## src/rtl/ins_fetcher_pkg.sv

```systemverilog
// Shared widths, opcode constants and FSM state encoding for the fetch stage.
package ins_fetcher_pkg;

  localparam int ADDR_WIDTH = 32;
  localparam int INS_WIDTH  = 32;

  localparam logic [6:0] OPCODE_JALR = 7'b1100111;

  typedef enum logic [2:0] {
    S_REQ  = 3'd0,
    S_WAIT = 3'd1,
    S_OUT  = 3'd2,
    S_JALR = 3'd3,
    S_DROP = 3'd4
  } state_t;

  function automatic logic is_jalr(input logic [6:0] opcode);
    return (opcode == OPCODE_JALR);
  endfunction

endpackage

```

## src/rtl/ins_fetcher.sv

```systemverilog
// Fetch stage: one outstanding I-cache request, hands each word to the branch
// predictor and pushes {ins, pc, pred_jump} into the instruction queue.
module ins_fetcher
  import ins_fetcher_pkg::*;
#(
  parameter int                ADDR_W   = ADDR_WIDTH,
  parameter int                INS_W    = INS_WIDTH,
  parameter logic [ADDR_W-1:0] RESET_PC = 32'h0
) (
  input  logic              clk,
  input  logic              rst,
  input  logic              rdy,
  output logic              icache_req_valid,
  output logic [ADDR_W-1:0] icache_req_addr,
  input  logic              icache_resp_valid,
  input  logic [INS_W-1:0]  icache_resp_ins,
  output logic [ADDR_W-1:0] pred_pc_cur,
  output logic [INS_W-1:0]  pred_ins_cur,
  input  logic [ADDR_W-1:0] pred_pc_next,
  input  logic              pred_jump,
  input  logic              iq_full,
  output logic              iq_valid,
  output logic [INS_W-1:0]  iq_ins,
  output logic [ADDR_W-1:0] iq_pc,
  output logic              iq_pred_jump,
  input  logic              rob_flush,
  input  logic [ADDR_W-1:0] rob_flush_pc
);

  state_t            state_r, state_nxt_s;
  logic [ADDR_W-1:0] pc_r, pc_nxt_s;
  logic [INS_W-1:0]  ins_r, ins_nxt_s;
  logic              push_s;
  logic              iq_valid_r, iq_pred_jump_r;
  logic [INS_W-1:0]  iq_ins_r;
  logic [ADDR_W-1:0] iq_pc_r;

  assign icache_req_valid = rdy && (state_r == S_REQ);
  assign icache_req_addr  = pc_r;
  assign pred_pc_cur      = pc_r;
  assign pred_ins_cur     = ins_r;
  assign iq_valid         = iq_valid_r;
  assign iq_ins           = iq_ins_r;
  assign iq_pc            = iq_pc_r;
  assign iq_pred_jump     = iq_pred_jump_r;

  // Next-state, next-pc and push decision; a flush overrides everything.
  always_comb begin
    state_nxt_s = state_r;
    pc_nxt_s    = pc_r;
    ins_nxt_s   = ins_r;
    push_s      = 1'b0;
    if (rob_flush) begin
      pc_nxt_s = rob_flush_pc;
      // A request still in flight must be drained before refetching.
      if ((state_r == S_REQ) || (state_r == S_DROP) ||
          ((state_r == S_WAIT) && !icache_resp_valid)) begin
        state_nxt_s = S_DROP;
      end else begin
        state_nxt_s = S_REQ;
      end
    end else begin
      case (state_r)
        S_REQ: state_nxt_s = S_WAIT;
        S_WAIT: begin
          if (icache_resp_valid) begin
            ins_nxt_s   = icache_resp_ins;
            state_nxt_s = S_OUT;
          end else begin
            state_nxt_s = S_WAIT;
          end
        end
        S_OUT: begin
          if (!iq_full) begin
            push_s      = 1'b1;
            pc_nxt_s    = pred_pc_next;
            state_nxt_s = is_jalr(ins_r[6:0]) ? S_JALR : S_REQ;
          end else begin
            state_nxt_s = S_OUT;
          end
        end
        S_JALR: state_nxt_s = S_JALR;
        S_DROP: begin
          if (icache_resp_valid) begin
            state_nxt_s = S_REQ;
          end else begin
            state_nxt_s = S_DROP;
          end
        end
        default: state_nxt_s = S_REQ;
      endcase
    end
  end

  // FSM state register, frozen while rdy is low.
  always_ff @(posedge clk or negedge rst) begin
    if (!rst) begin
      state_r <= S_REQ;
    end else if (rdy) begin
      state_r <= state_nxt_s;
    end
  end

  // Fetch PC, held word and registered instruction-queue push.
  always_ff @(posedge clk or negedge rst) begin
    if (!rst) begin
      pc_r           <= RESET_PC;
      ins_r          <= '0;
      iq_valid_r     <= 1'b0;
      iq_ins_r       <= '0;
      iq_pc_r        <= '0;
      iq_pred_jump_r <= 1'b0;
    end else if (rdy) begin
      pc_r       <= pc_nxt_s;
      ins_r      <= ins_nxt_s;
      iq_valid_r <= push_s;
      if (push_s) begin
        iq_ins_r       <= ins_r;
        iq_pc_r        <= pc_r;
        iq_pred_jump_r <= pred_jump;
      end
    end else begin
      iq_valid_r <= 1'b0;
    end
  end

endmodule

```

## config.mk

```make
export PLATFORM = ihp-sg13g2
export DESIGN_NAME = ins_fetcher
export DESIGN_NICKNAME = d
export VERILOG_FILES = /design/src/rtl/ins_fetcher_pkg.sv /design/src/rtl/ins_fetcher.sv
export SDC_FILE = /design/constraint.sdc
export NUM_CORES = 1
export LEC_CHECK = 0
export ABC_AREA = 0
export BUFFER_PORTS_ARGS = -buffer_cell sg13g2_buf_1
export CORE_ASPECT_RATIO = 0.8
export CORE_MARGIN = 20
export CORE_UTILIZATION = 30
export CTS_CLUSTER_SIZE = 5
export DETAILED_ROUTE_END_ITERATION = 8
export HOLD_SLACK_MARGIN = 0.1
export SETUP_SLACK_MARGIN = 0.1
export SLEW_MARGIN = 20
export SYNTH_ARGS = -nofsm -noshare
export SYNTH_HDL_FRONTEND = slang
export SYNTH_SLANG_ARGS = --single-unit
```

## constraint.sdc

```tcl
create_clock -name clk -period 1.03 [get_ports clk]
set_clock_uncertainty 0.1 [all_clocks]
set_input_delay 0.206 -clock clk [delete_from_list [all_inputs] [get_ports clk]]
set_output_delay 0.206 -clock clk [all_outputs]
set_load 0.03 [all_outputs]
```

==> flow_metrics.py, run 1 <==
metrics = {
    "synth": {
        "synth_seq_cells": 133,
        "yosysSeqAreaShare_pct": 61.5,
        "synth_comb_area_leader": "multiplexers",
        "ys.flop_type": "dfrbpq_1",
        "syn-cell-area_sq_mm": 0.0106,
        "syn_avg_cell_area_sq_um": 22.9,
        "ys_types": 26,
        "syn-num-nets": 565,
        "synthCells": 462,
        "synthSimpleGateAreaFrac_pct": 11.4,
        "synth-xor-area-share_pct": 0,
        "synth_mux_area_share_pct": 15.9,
        "synth_compound_area_share_pct": 4.29,
        "yosys_warnings": 1,
    },
    "worst_setup_path": {
        "required_ps": 1170,
        "rrSetupSlack_ps": -250,
        "critical_path_class": "reg -> reg",
        "critPathLaunchType": "flop",
        "cp_max_fo": 8,
        "timing.rr.end": "iq_ins[28]$_DFFE_PN0P_",
        "endpoint_kind": "flop",
        "r2r-start": "state_r[0]$_DFFE_PN0P_",
        "arrival_ps": 1420,
        "critPathLaunch": "state_r[0]$_DFFE_PN0P_",
        "reg2reg_depth": 8,
    },
    "clocking": {
        "cts_sinks": 133,
        "clkSlewWorstSetupHoldPaths_ps": 30,
        "cts_buffer_depth": 3,
        "cts_made_buffers": 49,
        "tritoncts": "done",
        "htree_levels": 5,
        "insertion_delay_ps": 370,
        "cts-root-buf": "buf_8",
    },
    "floorplan": {
        "die_x_microns": 250,
        "taps": 0,
        "row_count": 43,
        "initial_core_util_pct": 31.1,
        "die_h_microns": 208,
        "dieArea_sq_mm": 0.0521,
        "io_pins": 266,
        "core_region_area_sq_mm": 0.0341,
    },
    "place": {
        "io_buffers": 265,
        "dpl_cell_area_sq_mm": 0.0132,
        "dp.cells": 762,
        "place_hpwl_microns": 22200,
        "place_congestion": 0.579,
    },
    "final_layout": {
        "area_delta_synth_final_pct": 101,
        "multiInputGateArea_sq_mm": 0.00337,
        "insertedDiodeCount": 0,
        "seq_area_sq_mm": 0.00675,
        "nFillCells": 1484,
        "instances_no_fill": 1076,
        "nets": 1176,
        "drive_above_1_share_pct": 40.1,
        "design_area_sq_mm": 0.0213,
    },
    "hold_path": {
        "whs_endpoint": "pred_ins_cur[3]$_DFFE_PN0P_",
        "worstHoldPathType": "in -> reg",
        "min-delay-start": "rdy",
        "whs_path_depth": 6,
    },
    "timing": {
        "hold_slack_ps": 148,
        "finalWorstSetupSlack_ps": -248,
        "slew_headroom_pct": 91.1,
        "drv_fanout": 1,
        "min_period_ps": 1280,
        "fin_crit_sh_pct": 124,
        "setup_tns_ps": -19850,
        "rsz0062_at_grt": "yes",
        "worst_pin_slew_ps": 222,
        "slew_violations": 0,
        "setup_violations": 132,
        "fmax_mhz": 783,
        "final_hold_viol_count": 0,
    },
    "global_routing": {
        "antenna_found_initial": 0,
        "grt_max_degree": 17,
        "grt_use_total_pct": 9.42,
        "grt_overflow": 0,
        "grt_pass1_vias": 6284,
        "grt_pass1_wl_microns": 53700,
    },
    "power": {
        "p_leak_nw": 1110,
        "power_density_mw_per_mm2": 1160,
        "vdd_drop_max_mv": 14.0,
    },
    "detailed_routing": {
        "wl_metal2_microns": 22800,
        "routedWlPerCell_microns": 35.8,
        "vias": 6138,
        "wirelength_microns": 38600,
        "drc": 0,
        "avgViaCountPerCell": 5.70,
        "metal4WireLength_microns": 1680,
        "drt-pass1-iter-count": 4,
        "dr_wl_metal3_microns": 14100,
        "drtAntennaViolNets": 0,
        "drt_iter0_drc": 374,
        "highest_layer": "Metal5",
    },
    "outcome": {
        "status": "finished, violations left",
        "violations": "fanout limit, setup timing",
    },
    "flow_run": {
        "max-cap-violations": 0,
    },
}
==> routing by layer <==
metal   vias to the layer above  GRT usage, %
Metal1                     2986             -
Metal2                     2935          26.2
Metal3                      213          12.5
Metal4                        4         0.700
Metal5                        -             0
==> worst max path at each step <==
stage | end | slack, ps
detailed placement | icache_req_addr[25]$_DFFE_PN0P_ | -250
global route | iq_pc[29]$_DFFE_PN0P_ | -300
global placement | icache_req_addr[19]$_DFFE_PN0P_ | -210
CTS | icache_req_valid | -280
finish | iq_ins[28]$_DFFE_PN0P_ | -250
floorplan | pred_ins_cur[10]$_DFFE_PN0P_ | -80
==> per-stage QoR <==
step	setup slack [ps]	total power [mW]	util, %
4_1_cts	-275	24.2	60.7
5_1_grt	-302	25.5	62.5
2_1_floorplan	-81.3	12.1	-
6_report	-248	24.8	62.5
3_5_place_dp	-248	13.7	38.8
3_3_place_gp	-212	13.6	38.8
==> critical path, cell delays in order, from the launching register on <==
cell	delay (ps)
dfrbpq_2	180
nand2b_1	100
buf_1	80
buf_1	60
buf_1	60
or3_1	200
buf_8	140
buf_16	90
mux2_1	150
==> sequential cells by signal (all words and copies together), names as in the netlist <==
name,cells
icache_req_addr,32
iq_ins,32
iq_pc,32
pred_ins_cur,32
state_r,3
iq_pred_jump,1
iq_valid,1
==> cell usage in the layout (no fill, tap or decap) <==
master and instances:
nor3_1 1, a21oi_1 1, and4_1 1, inv_1 8
nand3b_1 33, dlygate4sd3_1 104, o21ai_1 8, nand4_1 1
dfrbpq_2 131, dfrbpq_1 2, nand2_1 2, nand2b_1 3
or2_1 1, a221oi_1 1, mux2_1 93, buf_16 38
buf_1 282, nand3_1 65, buf_8 228, buf_2 15
buf_4 10, nor3_2 3, or3_1 1, a22oi_1 33
nor2b_1 1, inv_2 2, inv_4 1, nor2_1 2
and2_1 1, nand2_2 4
==> power breakdown <==
group / total (mW) / switching (mW) / internal [mW]
logic: 8.02 / 3.33 / 4.69
clock network: 6.59 / 1.98 / 4.61
registers: 10.1 / 0.914 / 9.23
total: 24.8 / 6.22 / 18.5
==> synthesized netlist by cell type (2+ instances only) <==
cell type | number | area (sq um)
mux2_1 | 93 | 1690
inv_1 | 5 | 27.2
nand3_1 | 65 | 590
nand2_1 | 6 | 43.5
a22oi_1 | 33 | 358
o21ai_1 | 8 | 72.6
nor2_1 | 2 | 14.5
buf_2 | 5 | 45.4
nand2b_1 | 3 | 27.2
dfrbpq_1 | 133 | 6520
buf_4 | 8 | 116
buf_16 | 2 | 90.7
nor3_1 | 3 | 27.2
buf_1 | 49 | 356
buf_8 | 4 | 94.3
nand3b_1 | 33 | 419
==> cells by family (layout without fill, tap and decap cells) <==
logic type             Yosys count  count (layout)
AO/OA/AOI/OAI                   43              43
AND/OR/NAND/NOR                119             119
flip-flops                     133             133
multiplexers                    93              93
buffers and inverters           74             688
==> repair_timing <==
| action | in CTS | in global routing |
|---|---|---|
| resized for setup | 662 | 25 |
| setup buffers | 112 | 44 |
| endpoints found under the hold margin | 71 | 0 |
| pin swaps | 15 | 15 |
| endpoints found under the setup margin | 295 | 296 |
| hold buffers | 104 | 0 |
==> final cells by class <==
cell class,count,share of cell area [%]
inverters,6,0.196
multi-input cells,255,15.8
clock buffers,49,7.05
flip-flops and latches,133,31.7
repair buffers,628,45.1
clock inverters,5,0.128
No activity file was read; power rests on OpenSTA's default activity.
==> run 2, diff against run 1 <==
REMOVE_ABC_BUFFERS = 1   (was unset)
SKIP_LAST_GASP = 1   (was unset)
==> run 2 against run 1 <==
Effect of this change:
- the flow still finishes with violations (fanout limit, setup timing)
- sequential cell count did not move
- non-clock buffer count rose by 4
- critical path depth fell by 4
- via count rose by 1.1%
- count of clock-buffer cells in the layout did not move
- final area rose by 0.27%
- die area did not move
- sequential power barely moved
- global-route usage rose by 0.24 points
- first-iteration DRC count rose by 17%
- critical endpoint is now icache_req_valid
- largest power group unchanged
==> flow_metrics.py, run 2 (synthesis results as in run 1) <==
metrics = {
    "worst_setup_path": {
        "rrSetupSlack_ps": -160,
        "r2r-start": "state_r[0]$_DFFE_PN0P_",
        "worst-path-buf-inv": 2,
        "cp_cell_sequence": "nand2b_1, buf_2, nor3_2, buf_8",
        "cpPeakStageDelay_ps": 170,
        "reg2reg_depth": 9,
        "endpoint_kind": "primary output",
        "endpoint": "icache_req_valid",
        "critical_path_class": "reg -> out",
        "critPathLaunch": "state_r[0]$_DFFE_PN0P_",
        "required_ps": 720,
        "cp_max_fo": 2,
        "crit_cells": 4,
        "cp_slowest_cell": "dfrbpq_1",
        "arrival_ps": 940,
        "critPathLaunchType": "flop",
        "cp_top_family": "buffers and inverters",
        "timing.rr.end": "icache_req_addr[26]$_DFFE_PN0P_",
    },
    "floorplan": {
        "taps": 0,
        "initial_core_util_pct": 31.1,
        "row_count": 43,
        "die_x_microns": 250,
        "dieArea_sq_mm": 0.0521,
        "core_region_area_sq_mm": 0.0341,
        "io_pins": 266,
        "die_h_microns": 208,
    },
    "outcome": {
        "status": "finished, violations left",
        "violations": "fanout limit, setup timing",
    },
    "timing": {
        "slew_headroom_pct": 91.1,
        "worst_pin_slew_ps": 223,
        "rsz0062_at_grt": "yes",
        "final_hold_viol_count": 0,
        "min_period_ps": 1250,
        "drv_fanout": 1,
        "setup_violations": 131,
        "finalWorstSetupSlack_ps": -215,
        "slew_violations": 0,
        "fin_crit_sh_pct": 121,
        "fmax_mhz": 803,
    },
    "power": {
        "p_leak_nw": 1110,
        "total_power_mw": 24.9,
        "vdd_drop_max_mv": 18.3,
        "power_density_mw_per_mm2": 1160,
    },
    "global_routing": {
        "grt_pass1_wl_microns": 54800,
        "grt_overflow": 0,
        "grt_use_total_pct": 9.66,
        "grt_pass1_vias": 6365,
        "antenna_found_initial": 0,
        "grt_max_degree": 17,
    },
    "detailed_routing": {
        "drtAntennaViolNets": 0,
        "drc": 0,
        "routedWlPerCell_microns": 36.3,
        "wirelength_microns": 39200,
        "drt-pass1-iter-count": 4,
        "vias": 6206,
        "drt_iter0_drc": 436,
        "avgViaCountPerCell": 5.75,
    },
    "hold_path": {
        "worstHoldPathType": "in -> reg",
        "whs_path_depth": 5,
    },
    "final_layout": {
        "drive_above_1_share_pct": 40.3,
        "nFillCells": 1473,
        "insertedDiodeCount": 0,
        "instances_no_fill": 1080,
        "final_common_cell": "buf_1",
        "area_delta_synth_final_pct": 102,
        "nets": 1180,
        "final_util_pct": 62.7,
        "layout_common_cells": "285 x buf_1, 239 x buf_8, 127 x dfrbpq_2, 99 x dlygate4sd3_1, 93 x mux2_1",
        "design_area_sq_mm": 0.0214,
    },
    "clocking": {
        "cts-root-buf": "buf_8",
        "cts_made_buffers": 49,
        "insertion_delay_ps": 370,
        "cts_buffer_depth": 3,
        "clkSlewWorstSetupHoldPaths_ps": 20,
        "cts_sinks": 133,
        "htree_levels": 5,
        "tritoncts": "done",
    },
    "place": {
        "place_congestion": 0.552,
        "io_buffers": 265,
        "place_hpwl_microns": 22600,
        "dpl_cell_area_sq_mm": 0.0133,
        "dp.cells": 771,
    },
    "flow_run": {
        "max-cap-violations": 0,
    },
}
-- run 2: timing repair --
item | 4_1_cts | 5_1_grt
gates cloned | 0 | 0
hold buffers | 99 | 0
resized for setup | 669 | 38
setup buffers | 111 | 45
pin swaps | 39 | 30
hold endpoints to repair | 67 | 0
endpoints found under the setup margin | 295 | 296
-- run 2: worst min path at each step --
stage                                startpoint                      endpoint
after floorplan                             rdy        state_r[1]$_DFFE_PN0P_
after global placement    iq_ins[4]$_DFFE_PN0P_         iq_ins[4]$_DFFE_PN0P_
after detailed placement  iq_ins[4]$_DFFE_PN0P_         iq_ins[4]$_DFFE_PN0P_
after CTS                     icache_resp_valid        state_r[0]$_DFFE_PN0P_
after global routing                        rst  pred_ins_cur[23]$_DFFE_PN0P_
final                         icache_resp_valid        state_r[0]$_DFFE_PN0P_
-- run 2: layout make-up --
| type | instances | area, sq um | area share [%] |
|---|---|---|---|
| clock inverter | 5 | 27.2 | 0.127 |
| multi-input combinational | 255 | 3370 | 15.8 |
| inverter | 6 | 47.2 | 0.221 |
| clock buffer | 49 | 1500 | 7.03 |
| sequential | 133 | 6750 | 31.5 |
| timing repair buffer | 632 | 9680 | 45.3 |
-- run 2: routing by layer --
layer   vias to the layer above  wire length, microns  part of all wire, %  track usage, %
Metal5                        -                     0                    0               0
Metal2                     2965                 23000                   59            27.1
Metal1                     2995                     -                    -               -
Metal3                      246                 14000                   36            12.5
Metal4                        0                  2260                  5.8           0.939
-- run 2: metrics by stage --
stage,setup TNS (ps),setup slack (ps),hold WS [ps]
after detailed placement,-22370,-217,183
after global routing,-20260,-291,123
final,-12750,-215,131
after global placement,-22330,-228,187
after CTS,-9220,-255,85.6
after floorplan,-119610,-1450,187
-- run 2: worst register-to-register path: cells and delay by family (launching register included) --
kind / cells / stage delay (ps)
flip-flops: 1 / 170
buffers and inverters: 6 / 520
AND/OR/NAND/NOR: 3 / 270
-- run 2: report_power, final --
group / internal [mW] / switching [mW] / total, mW
sequential: 9.22 / 0.909 / 10.1
clock: 4.61 / 1.98 / 6.59
combinational: 4.77 / 3.41 / 8.18
